File: src/rtl/spi_fb_stream_if.sv
// Word-stream and framebuffer-read bus of spi_fb_stream.
// master = the stream source, slave = the consumer / framebuffer RAM side.
interface spi_fb_stream_if #(
  parameter int AW = 10
);
  logic          start;
  logic          busy;
  logic [AW-1:0] fb_addr;
  logic [7:0]    fb_data;
  logic          get;
  logic          dc;
  logic [7:0]    data;
  logic          empty;

  modport master (
    input  start, fb_data, get,
    output busy, fb_addr, dc, data, empty
  );

  modport slave (
    output start, fb_data, get,
    input  busy, fb_addr, dc, data, empty
  );
endinterface

File: src/rtl/spi_fb_stream.sv
// Word source for spi_display: one init command list after reset, then on each start an
// address-window preamble plus a full framebuffer dump from a synchronous RAM.
module spi_fb_stream #(
  parameter int W        = 128,
  parameter int PAGES    = 8,
  parameter int INIT_LEN = 20,
  parameter logic [0:31][7:0] INIT_ROM = {
    8'hAE, 8'hD5, 8'h80, 8'hA8, 8'h3F, 8'hD3, 8'h00, 8'h40,
    8'h8D, 8'h14, 8'h20, 8'h00, 8'hA1, 8'hC8, 8'hDA, 8'h12,
    8'h81, 8'hCF, 8'hA6, 8'hAF, {12{8'h00}}
  }
) (
  input logic             clock,
  input logic             reset,
  spi_fb_stream_if.master bus
);

  localparam int FRAME = W * PAGES;
  localparam int AW = (FRAME > 1) ? $clog2(FRAME) : 1;
  localparam logic [AW-1:0] LAST_ADDR = AW'(FRAME - 1);
  localparam logic [5:0] INIT_CNT = 6'(INIT_LEN);
  localparam logic [7:0] COL_END  = 8'(W - 1);
  localparam logic [7:0] PAGE_END = 8'(PAGES - 1);

  typedef enum logic [1:0] {S_INIT, S_IDLE, S_ADDR, S_PIX} state_t;
  localparam state_t RESET_STATE = (INIT_LEN > 0) ? S_INIT : S_IDLE;

  state_t        state;
  state_t        state_next;
  logic          valid;
  logic          dc_q;
  logic [7:0]    data_q;
  logic [5:0]    idx;
  logic [AW-1:0] fb_addr_q;
  logic          pending;
  logic          last_pix;
  logic          pop;
  logic          busy;

  function automatic logic [7:0] addr_word(input logic [5:0] i);
    case (i)
      6'd0:    return 8'h21;
      6'd1:    return 8'h00;
      6'd2:    return COL_END;
      6'd3:    return 8'h22;
      6'd4:    return 8'h00;
      default: return PAGE_END;
    endcase
  endfunction

  assign pop = valid & bus.get;

  always_ff @(posedge clock) begin
    if (reset) state <= RESET_STATE;
    else       state <= state_next;
  end

  always_comb begin
    state_next = state;
    unique case (state)
      S_INIT:  if (pop && idx == INIT_CNT) state_next = S_IDLE;
      S_IDLE:  if (bus.start)              state_next = S_ADDR;
      S_ADDR:  if (pop && idx == 6'd6)     state_next = S_PIX;
      S_PIX:   if (pop && last_pix)        state_next = S_IDLE;
      default:                             state_next = RESET_STATE;
    endcase
  end

  always_comb begin
    busy = (state != S_IDLE);
  end

  // idx counts words already loaded in INIT/ADDR; in PIX the next address is prefetched
  // into fb_addr_q at capture time so the RAM sees it on the edge that pops the current word.
  always_ff @(posedge clock) begin
    if (reset) begin
      valid     <= 1'b0;
      dc_q      <= 1'b0;
      data_q    <= 8'h00;
      idx       <= 6'd0;
      fb_addr_q <= '0;
      pending   <= 1'b0;
      last_pix  <= 1'b0;
    end else begin
      unique case (state)
        S_INIT: begin
          if ((!valid || pop) && idx < INIT_CNT) begin
            valid  <= 1'b1;
            dc_q   <= 1'b0;
            data_q <= INIT_ROM[idx[4:0]];
            idx    <= idx + 6'd1;
          end else if (pop) begin
            valid <= 1'b0;
            idx   <= 6'd0;
          end
        end
        S_IDLE: begin
          if (bus.start) begin
            valid  <= 1'b1;
            dc_q   <= 1'b0;
            data_q <= 8'h21;
            idx    <= 6'd1;
          end
        end
        S_ADDR: begin
          if (pop) begin
            if (idx < 6'd6) begin
              data_q <= addr_word(idx);
              idx    <= idx + 6'd1;
            end else begin
              valid   <= 1'b0;
              idx     <= 6'd0;
              pending <= 1'b1;
            end
          end
        end
        S_PIX: begin
          if (pending) begin
            valid     <= 1'b1;
            dc_q      <= 1'b1;
            data_q    <= bus.fb_data;
            pending   <= 1'b0;
            last_pix  <= (fb_addr_q == LAST_ADDR);
            fb_addr_q <= (fb_addr_q == LAST_ADDR) ? '0 : fb_addr_q + AW'(1);
          end else if (pop) begin
            valid   <= 1'b0;
            pending <= !last_pix;
          end
        end
        default: ;
      endcase
    end
  end

  assign bus.busy    = busy;
  assign bus.empty   = ~valid;
  assign bus.dc      = dc_q;
  assign bus.data    = data_q;
  assign bus.fb_addr = fb_addr_q;

endmodule

File: src/flat_wrapper.sv
// flat-port wrapper written by rule: the top's interface ports become plain ports
module spi_fb_stream_flat 
#(
  parameter int W        = 128,
  parameter int PAGES    = 8,
  parameter int INIT_LEN = 20,
  parameter logic [0:31][7:0] INIT_ROM = {
    8'hAE, 8'hD5, 8'h80, 8'hA8, 8'h3F, 8'hD3, 8'h00, 8'h40,
    8'h8D, 8'h14, 8'h20, 8'h00, 8'hA1, 8'hC8, 8'hDA, 8'h12,
    8'h81, 8'hCF, 8'hA6, 8'hAF, {12{8'h00}}
  }
)
  (clock, reset, bus_start, bus_fb_data, bus_get, bus_busy, bus_fb_addr, bus_dc, bus_data, bus_empty);
  spi_fb_stream_if #(.AW(10)) bus_i ();
  input logic clock;
  input logic reset;
  input wire logic [$bits(bus_i.start)-1:0] bus_start;
  input wire logic [$bits(bus_i.fb_data)-1:0] bus_fb_data;
  input wire logic [$bits(bus_i.get)-1:0] bus_get;
  output wire logic [$bits(bus_i.busy)-1:0] bus_busy;
  output wire logic [$bits(bus_i.fb_addr)-1:0] bus_fb_addr;
  output wire logic [$bits(bus_i.dc)-1:0] bus_dc;
  output wire logic [$bits(bus_i.data)-1:0] bus_data;
  output wire logic [$bits(bus_i.empty)-1:0] bus_empty;
  assign bus_i.start = bus_start;
  assign bus_i.fb_data = bus_fb_data;
  assign bus_i.get = bus_get;
  assign bus_busy = bus_i.busy;
  assign bus_fb_addr = bus_i.fb_addr;
  assign bus_dc = bus_i.dc;
  assign bus_data = bus_i.data;
  assign bus_empty = bus_i.empty;
  spi_fb_stream #(.W(W), .PAGES(PAGES), .INIT_LEN(INIT_LEN), .INIT_ROM(INIT_ROM)) u_core (.clock(clock), .reset(reset), .bus(bus_i));
endmodule
File: config.mk
export PLATFORM = asap7
export DESIGN_NAME = spi_fb_stream_flat
export DESIGN_NICKNAME = d
export VERILOG_FILES = /design/src/rtl/spi_fb_stream_if.sv /design/src/rtl/spi_fb_stream.sv /design/src/flat_wrapper.sv
export SDC_FILE = /design/constraint.sdc
export NUM_CORES = 1
export LEC_CHECK = 0
export ABC_AREA = 1
export BUFFER_PORTS_ARGS = -buffer_cell BUFx4_ASAP7_75t_R
export CAP_MARGIN = 20
export CORE_MARGIN = 2
export CORE_UTILIZATION = 50
export CORNER = BC
export CTS_BUF_LIST = BUFx4_ASAP7_75t_R
export DETAILED_ROUTE_END_ITERATION = 16
export GPL_ROUTABILITY_DRIVEN = 0
export PLACE_DENSITY = 0.72
export SETUP_SLACK_MARGIN = 15.0
export SYNTH_ARGS = -nofsm -noshare
export SYNTH_HDL_FRONTEND = slang
export SYNTH_SLANG_ARGS = --single-unit
File: constraint.sdc
# times in ps, capacitances in fF
create_clock -name clock -period 190 [get_ports clock]
set_input_delay 38 -clock clock [delete_from_list [all_inputs] [get_ports clock]]
set_output_delay 38 -clock clock [all_outputs]
set_load 3 [all_outputs]
==> run metrics, run 1 <==
Setup crit end kind flop; core region area 63.85 um2; die height 12.25 um; Main synth FF type DFFHQNx1; gr usage total 0.05816; clock share of power 0.304; Residual DRC 0; cells on worst reg2reg path 10; switch share 0.3004; final WL 699 um; Post-synth ARST share 0; DR vias/cell 5.917; die width 12.25 um; post-synthesis instance area 34.00 um2; die area 150.0 um2; crit path DAT 220 ps; clock root cell BUFx4; slowest stage delay, CP 38 ps; crit path buf inv count 4; vias in the first global route 2444; via count 2633; clock-pin slew on the worst setup and hold paths 15 ps; share of the synthesized area in the top cell type 0.2487; CP max-delay cell DFFHQNx1; dominant cells by area after synthesis DFFHQNx1 (25%), AOI21x1 (10%), NOR2x1 (8.7%), OAI21x1 (7.5%), NAND2x1 (7.5%); Synth area leader DFFHQNx1; fin nets 398; Final Hold Vio Count 0; Layout Skew 2.568 ps; Syn. warnings 1; Sw Pwr 0.0001647 W; Pre-Repair DR Iteration Count 3; worst-path cell chain BUFx6f, BUFx6f, INVx5, NOR2x2, AND2x4, AO21x1, NOR2x2, BUFx6f, OAI21x1, AOI21x1; Cell Count Post-Placement 407; Lkg Pwr 34.76 nW; Crit Path Class reg2reg; Hold Crit Class in2reg; Seq. cell area 8.500 um2; # hold bufs at CTS 0; clock sink count 29; maxcap violations 0; Yosys reg bits 29; sequential share of power 0.450; Initial Util 0.5325; Worst Tran Pin Value 72.87 ps; outcome complete, no violations; Initial DRC Count 35; Max-Slew Margin vs Limit 0.7723; Fill cells 330; RR Endpoint u_core.bus.data[5]; num ports 33; total CTS buffers 5; clock latency on the worst-skew pair 41 ps; fin cells 445; largest net degree at the start of global routing 19; Critical Path Start Type flop; post-synthesis cell count 298; DRT antenna net count 0; RSZ-0062 raised after global routing true; first-pass GRT wire length 1.151 mm; Max Clock Freq 5350 MHz; wire per inst 1.571 um; Tmin final 186.9 ps; PortBufs 32; Peak VDD IR 3.723 mV; combinational power share 0.246; Seq/Total Area, Yosys 0.2487; P_int 0.0003836 W; setup_tns 0 ps; Critical Path Sink u_core.bus.data[5]; Max H-tree Level 2; dpl hpwl 548.8 um; crit share post-route 0.9838; Util after Layout 0.7070; # setup viols final 0; CP startpoint u_core.state[0]; site row count 29; area grow syn2layout 32.76%; critical path's top delay family buffers and inverters; Worst R2R Start u_core.state[0]; syn nets 310; Crit path depth 10; cell mode on critical path BUFx6f; CTS max path bufs 2; ant diodes 0; CTS tree done; Pins Over Slew Limit 0; Mapped Avg Cell Area 0.1141 um2; synth unique cells 32; Multi-input gate area 22.31 um2; Worst EP required 223 ps; flop2flop setup slack 3 ps; critical path peak fanout 7; Power Density 12150 mW/mm2; grt total ovfl 0; share of layout cells above drive strength 1 0.4212
worst min-delay path by stage:
| stage | from | to | slack, ps | cells after the start |
|---|---|---|---|---|
| 6_report | bus_fb_data[7] | u_core.bus.data[7] | 18 | 3 |
| 5_1_grt | bus_fb_data[7] | u_core.bus.data[7] | 17 | 3 |
| 4_1_cts | bus_fb_data[7] | u_core.bus.data[7] | 18 | 3 |
| 3_5_place_dp | u_core.bus.data[6] | u_core.bus.data[6] | 47 | 3 |
| 3_3_place_gp | u_core.bus.data[7] | u_core.bus.data[7] | 46 | 3 |
| 2_1_floorplan | bus_fb_data[7] | u_core.bus.data[7] | 42 | 2 |
per-stage QoR:
stage	worst slack, ps	hold WS (ps)	area [um2]	power, W
floorplan	9.185	41.99	34.22	0.0003471
global placement	5.634	46.26	40.93	0.0003855
detailed placement	5.784	46.78	40.93	0.0003860
CTS	3.877	17.50	43.94	0.0005519
global route	-3.339	16.99	45.14	0.0005644
finish	3.086	17.56	45.14	0.0005483
area by class of cell:
cell class | count | share of cell area
Clock buffer | 6 | 0.01357
Clock inverter | 2 | 0.002907
Inverter | 49 | 0.05523
Multi-Input combinational cell | 208 | 0.4942
Sequential cell | 29 | 0.1883
Tap cell | 58 | 0.03747
Timing Repair Buffer | 93 | 0.2083
Yosys cell counts, types with 3 or more instances:
| cell | number |
|---|---|
| BUFx6f | 3 |
| NAND2x2 | 5 |
| XOR2x2 | 5 |
| OAI21x1 | 22 |
| AND2x2 | 7 |
| BUFx2 | 6 |
| INVx2 | 3 |
| OA21x2 | 8 |
| NOR2x2 | 8 |
| DFFHQNx1 | 29 |
| AND3x1 | 13 |
| INVx1 | 42 |
| NAND2x1 | 29 |
| AOI21x1 | 30 |
| NOR2x1 | 34 |
| AO21x1 | 26 |
| OA211x2 | 4 |
| NAND3x1 | 4 |
worst register-to-register path: stages, from the launching register on:
cell and delay, ps:
DFFHQNx1 38, BUFx6f 16, BUFx6f 14, INVx5 7
NOR2x2 11, AND2x4 19, AO21x1 20, NOR2x2 14
BUFx6f 19, OAI21x1 10, AOI21x1 12
flip-flops by register name, indices dropped and copies added, names as in the netlist:
signal / count
u_core.last_pix: 1
u_core.bus.dc: 1
u_core.idx: 5
u_core.pending: 1
u_core.valid: 1
u_core.state: 2
u_core.bus.data: 8
u_core.bus.fb_addr: 10
cells by family after synthesis:
| kind of cell | Yosys count | synth area share |
|---|---|---|
| xor+xnor | 5 | 0.02358 |
| flops | 29 | 0.2487 |
| compound gates | 93 | 0.2980 |
| simple gates | 110 | 0.3250 |
| buf+inv | 61 | 0.1046 |
layer usage:
layer / share of wire / wire, um / track usage / vias to the layer above
M1: - / - / - / 1131
M6: 0 / 0 / 0 / 0
M2: 0.41 / 290 / 0.1345 / 1375
M7: 0 / 0 / 0 / -
M5: 0.027 / 19 / 0.01308 / 0
M3: 0.48 / 338 / 0.1156 / 106
M4: 0.072 / 50 / 0.01726 / 21
cell usage in the layout, fill, tap and decap left out, drive strengths merged:
master  netlist  routed
OA211         4       4
OAI22         1       1
AO21         26      26
BUF          12      99
OR2           2       2
AND2         10      10
AO31          1       1
OR3           2       2
NAND3         4       4
NAND2        34      34
OA21          8       8
NOR3          2       2
AOI21        30      30
XOR2          5       5
DFFHQN       29      29
AO22          1       1
NOR2         42      42
AND3         13      13
OR4           1       1
OAI21        22      22
INV          49      51
power by group through the flow:
| stage | combinational, W | sequential [W] | clock, W |
|---|---|---|---|
| final | 0.000135 | 0.000247 | 0.000167 |
| after floorplan | 0.0000952 | 0.000252 | 0 |
| after detailed placement | 0.000132 | 0.000254 | 0 |
| after CTS | 0.000135 | 0.000247 | 0.000170 |
| after global placement | 0.000131 | 0.000254 | 0 |
| after global routing | 0.000141 | 0.000247 | 0.000176 |
what timing repair did:
action                     in CTS  in global routing
pin swaps                      28                 12
setup buffers                  19                 11
resized for setup              15                  6
setup endpoints to repair      17                 23
(Power assumes the default switching activity.)
==> run 2: changes to the inputs <==
Settings changed: CORE_UTILIZATION 50 to 59, PLACE_DENSITY 0.72 to 0.82.
Clock period 190 ps to 210 ps, I/O delays scaled along.
==> run 2 against run 1 <==
Design area decreased by 11%. Cell count fell by 11%. Worst hold slack better by 2.9 ps. Non-clock buffer count decreased by 44. Critical path type is now reg2out. Highest routed layer unchanged.
==> run metrics, run 2 (same netlist as run 1, synthesis figures left out) <==
M3 WL 315 um (was 338 um); setup_tns 0 ps (unchanged); M4 routed WL 53 um (was 50 um); Lkg Pwr 27.53 nW (was 34.76 nW); fin nets 354 (was 398); Final Hold Vio Count 0 (unchanged); commonest cells after routing, fill and taps aside INVx1 (40), BUFx4 (38), NOR2x1 (34) (was BUFx3 (50), INVx1 (37), BUFx4 (37)); Worst Tran Pin Value 72.36 ps (was 72.87 ps); area grow syn2layout 17.84% (was 32.76%); Peak VDD IR 3.184 mV (was 3.723 mV); wl on M2 253 um (was 290 um); core region area 54.72 um2 (was 63.85 um2); Worst EP required 168 ps (was 223 ps); Max-Slew Margin vs Limit 0.7739 (was 0.7723); PortBufs 32 (unchanged); first-pass GRT wire length 1.065 mm (was 1.151 mm); gr usage total 0.05937 (was 0.05816); site row count 27 (was 29); grt total ovfl 0 (unchanged); critical path peak fanout 4 (was 7); Min Hold Slack 20.45 ps (was 17.56 ps); Util after Layout 0.7322 (was 0.7070); Setup crit end kind output port (was flop); final WL 641 um (was 699 um); dpl hpwl 547.8 um (was 548.8 um); total CTS buffers 5 (unchanged); DR vias/cell 6.317 (was 5.917); Initial Util 0.6214 (was 0.5325); Max H-tree Level 2 (unchanged); maxcap violations 0 (unchanged); Initial DRC Count 64 (was 35); Tmin final 189.2 ps; CTS tree done (unchanged); max FFs per register 10 (unchanged); wire per inst 1.615 um (was 1.571 um); Pins Over Slew Limit 0 (unchanged); share of layout cells above drive strength 1 0.3207 (was 0.4212); Crit Path Class reg2out (was reg2reg); Overall Power 0.0004830 W (was 0.0005483 W); Power Density 12060 mW/mm2 (was 12150 mW/mm2); Layout Skew 2.173 ps (was 2.568 ps); RSZ-0062 raised after global routing true (unchanged); clock-pin slew on the worst setup and hold paths 15 ps (about the same); vias in the first global route 2347 (was 2444); clock sink count 29 (unchanged); clock latency on the worst-skew pair 40 ps (was 41 ps); crit share post-route 0.9010; Critical Path Start Type flop (unchanged); Pre-Repair DR Iteration Count 3 (unchanged); ant diodes 0 (unchanged); die width 11.59 um (was 12.25 um); Residual DRC 0 (unchanged); clock root cell BUFx4 (unchanged); fin cells 397 (was 445); die height 11.59 um (was 12.25 um); DRT antenna net count 0 (unchanged); # setup viols final 0 (unchanged); via count 2508 (was 2633); die area 134.4 um2 (was 150.0 um2); Hold Crit Class in2reg (unchanged); crit path DAT 147 ps (was 220 ps); Cell Count Post-Placement 388 (was 407); commonest non-fill, non-tap cell in the layout INVx1 (was BUFx3); CTS max path bufs 2 (unchanged); outcome complete, no violations (unchanged); largest net degree at the start of global routing 19 (unchanged); num ports 33 (unchanged); Max Clock Freq 5285 MHz
==> run 2: cell count changes in the layout (fill, tap and decap cells not counted), sizes merged <==
cell,change
BUF,-44
==> run 2: power breakdown <==
part           leakage (nW)  total [W]  internal [W]  switching [W]
Sequential             4.71   0.000223      0.000218     0.00000509
Combinational          22.3   0.000112     0.0000493      0.0000628
Clock                 0.522   0.000148     0.0000711      0.0000768
==> run 2: cell type report <==
cell class	instances	area, um2
clock buffers	6	0.6124
fillers	313	14.65
inverters	49	2.391
repair buffers	49	4.928
flip-flops and latches	29	8.456
clock inverters	2	0.1166
well taps	54	1.575
multi-input cells	208	21.99
==> run 2: routing by layer <==
metal / part of all wire / track usage / vias to the layer above
M2: 0.39 / 0.1309 / 1339
M6: 0 / 0 / 0
M3: 0.49 / 0.1205 / 109
M4: 0.083 / 0.02037 / 17
M5: 0.028 / 0.01486 / 0
M1: - / - / 1043
M7: 0 / 0 / -
==> run 2: repair_timing <==
action | CTS | global route
setup buffers | 0 | 1
resized for setup | 0 | 2
hold buffers | 0 | 0
endpoints found under the setup margin | 0 | 7
==> run 2: worst max-delay path, cell delays in order (launching register included) <==
cell and delay (ps):
DFFHQNx1 39, BUFx3 19, INVx4 8, NOR2x2 11
INVx2 9, BUFx4 20
==> run 2: metrics by stage <==
stage | setup WS, ps | area [um2]
2_1_floorplan | 26.89 | 34.00
3_3_place_gp | 17.74 | 39.16
3_5_place_dp | 15.27 | 39.16
4_1_cts | 15.67 | 39.89
5_1_grt | 14.21 | 40.07
6_report | 20.78 | 40.07
==> run 2: path summary, 6_finish.rpt <==
path / start / to / slack [ps] / cells past startpoint
hold / removal: bus_fb_data[7] / u_core.bus.data[7] / 20 / 3
setup reg to reg: u_core.idx[1] / u_core.bus.data[3] / 23 / 7
hold reg to reg: u_core.bus.data[2] / u_core.bus.data[2] / 47 / 3
setup / recovery: u_core.state[1] / bus_busy / 21 / 5
==> run 3: changes to the inputs <==
Settings changed: CTS_BUF_LIST BUFx4_ASAP7_75t_R to unset.
==> run 3 against run 2 <==
Die area did not move. Design area grew 0.69%. Maximum frequency is 1.1% higher. First-iteration DRC count up 13%. Routed wire length grew 0.62%. Via count shrank 1.8%. Global-route usage up 0.056 points.
==> run metrics, run 3 (same netlist as run 1, synthesis figures left out) <==
Lkg Pwr 27.92 nW (was 27.53 nW); clock root cell BUFx2 (was BUFx4); commonest cells after routing, fill and taps aside INVx1 (40), NOR2x1 (34), BUFx4 (32) (was INVx1 (40), BUFx4 (38), NOR2x1 (34)); largest net degree at the start of global routing 19 (unchanged); Hold Crit Class in2reg (unchanged); first-pass GRT wire length 1.072 mm (was 1.065 mm); Pins Over Slew Limit 0 (unchanged); core region area 54.72 um2 (unchanged); commonest non-fill, non-tap cell in the layout INVx1 (unchanged); Crit path depth 5 (unchanged); # setup viols final 0 (unchanged); # hold bufs at CTS 0 (unchanged); P_int 0.0003680 W (was 0.0003383 W); critical path peak fanout 4 (unchanged); outcome complete, no violations (unchanged); dpl cell area 39.16 um2 (unchanged); Worst Hold Launch bus_fb_data[7] (unchanged); Sw Pwr 0.0001460 W (was 0.0001447 W); Fill cells 310 (was 313); Power Density 12740 mW/mm2 (was 12060 mW/mm2); cells on worst reg2reg path 8 (was 7); critical path's top delay family buffers and inverters (unchanged); worst-path cell chain BUFx3, INVx4, NOR2x2, INVx2, BUFx4 (unchanged); setup_tns 0 ps (unchanged); clock-pin slew on the worst setup and hold paths 22 ps (was 15 ps); num ports 33 (unchanged); Peak VDD IR 2.930 mV (was 3.184 mV); clock share of power 0.350 (was 0.306); Final WS setup 22.85 ps (was 20.78 ps); worst slack, placed 15.27 ps (unchanged); switch share 0.2840 (was 0.2996); Final Hold Vio Count 0 (unchanged); WHS Path Cells 3 (unchanged); sequential share of power 0.432 (was 0.462); combinational power share 0.218 (was 0.232); CP startpoint u_core.state[1] (unchanged); share of layout cells above drive strength 1 0.3256 (was 0.3207); Multi-input gate area 21.99 um2 (unchanged); wire per inst 1.621 um (was 1.615 um); crit path DAT 145 ps (was 147 ps); area grow syn2layout 18.65% (was 17.84%); clock sink count 29 (unchanged); Max-Slew Margin vs Limit 0.7743 (was 0.7739); clock latency on the worst-skew pair 38 ps (was 40 ps); Max Clock Freq 5343 MHz (was 5285 MHz); max FFs per register 10 (unchanged); Pre-Repair DR Iteration Count 3 (unchanged); fin nets 355 (was 354); Critical Path Start Type flop (unchanged); Tmin final 187.1 ps (was 189.2 ps); Max H-tree Level 2 (unchanged); hold worst-path end u_core.bus.data[7] (unchanged); slowest stage delay, CP 41 ps (was 39 ps); CTS tree done (unchanged); via count 2462 (was 2508); Overall Power 0.0005140 W (was 0.0004830 W); grt total ovfl 0 (unchanged); gr usage total 0.05993 (was 0.05937); dpl hpwl 547.8 um (unchanged); DR vias/cell 6.186 (was 6.317); die height 11.59 um (unchanged); Layout Skew 2.723 ps (was 2.173 ps); die width 11.59 um (unchanged); CP max-delay cell DFFHQNx1 (unchanged); RR Endpoint u_core.state[1] (was u_core.bus.data[3]); crit share post-route 0.8912 (was 0.9010); site row count 27 (unchanged); ant diodes 0 (unchanged); PortBufs 32 (unchanged); RSZ-0062 raised after global routing false (was true); Setup crit end kind output port (unchanged); flop2flop setup slack 24 ps (was 23 ps); design area 40.34 um2 (was 40.07 um2); total CTS buffers 5 (unchanged); Initial Util 0.6214 (unchanged); DRT antenna net count 0 (unchanged); Worst R2R Start u_core.idx[2] (was u_core.idx[1]); crit path buf inv count 4 (unchanged); die area 134.4 um2 (unchanged); Worst EP required 168 ps (about the same); Crit Path Class reg2out (unchanged); Initial DRC Count 72 (was 64); Seq. cell area 8.471 um2 (was 8.456 um2); Worst Tran Pin Value 72.22 ps (was 72.36 ps); Residual DRC 0 (unchanged); vias in the first global route 2347 (unchanged); final WL 645 um (was 641 um); maxcap violations 0 (unchanged); CTS max path bufs 2 (unchanged)
## run 3: changes by cell type in the layout (fill, tap and decap cells not counted)
| cell | delta |
|---|---|
| BUFx3 | +1 |
| BUFx12 | +2 |
| BUFx4 | -6 |
| INVx2 | -2 |
| BUFx2 | +6 |
| DFFHQNx2 | +1 |
| DFFHQNx1 | -1 |
## run 3: layout make-up
| type | instances | share of cell area |
|---|---|---|
| Clock buffer | 8 | 0.02241 |
| Inverter | 49 | 0.05927 |
| Multi-Input combinational cell | 208 | 0.5450 |
| Sequential cell | 29 | 0.2100 |
| Tap cell | 54 | 0.03903 |
| Timing Repair Buffer | 50 | 0.1243 |
## run 3: layer usage
metal	wire length (um)	GRT usage
M2	259	0.1314
M3	316	0.1212
M4	50	0.02037
M5	19	0.01668
M6	0	0
M7	0	0
## run 3: worst max-delay path by stage
stage	endpoint	slack, ps
after floorplan	u_core.idx[0]	27
after global placement	u_core.bus.data[4]	18
after detailed placement	u_core.bus.data[4]	15
after CTS	bus_busy	17
after global routing	bus_busy	15
final	bus_busy	23
## run 3: stage by stage
step / cells / utilization / hold WS, ps
3_5_place_dp: 388 / 0.7157 / 46.61
3_3_place_gp: 388 / 0.7157 / 46.23
4_1_cts: 396 / 0.7322 / 21.81
2_1_floorplan: 298 / - / 45.31
6_report: 398 / 0.7373 / 22.22
5_1_grt: 398 / 0.7373 / 20.46
## run 3: repair_timing
action                                  4_1_cts  5_1_grt
setup buffers                                 0        2
resized for setup                             0        3
endpoints found under the setup margin        0        7
## run 3: power groups by stage
stage | clock [W] | sequential (W) | combinational [W]
after floorplan | 0 | 0.000228 | 0.0000853
after detailed placement | 0 | 0.000230 | 0.000111
after global placement | 0 | 0.000230 | 0.000111
after CTS | 0.000181 | 0.000222 | 0.000112
after global routing | 0.000189 | 0.000222 | 0.000117
final | 0.000180 | 0.000222 | 0.000112
## run 3: worst register-to-register path: cells and delay by family (launching register included)
family	cells	stage delay [ps]
AO/OA/AOI/OAI	3	51
buffers and inverters	2	37
flip-flops	1	50
AND/OR/NAND/NOR	3	40
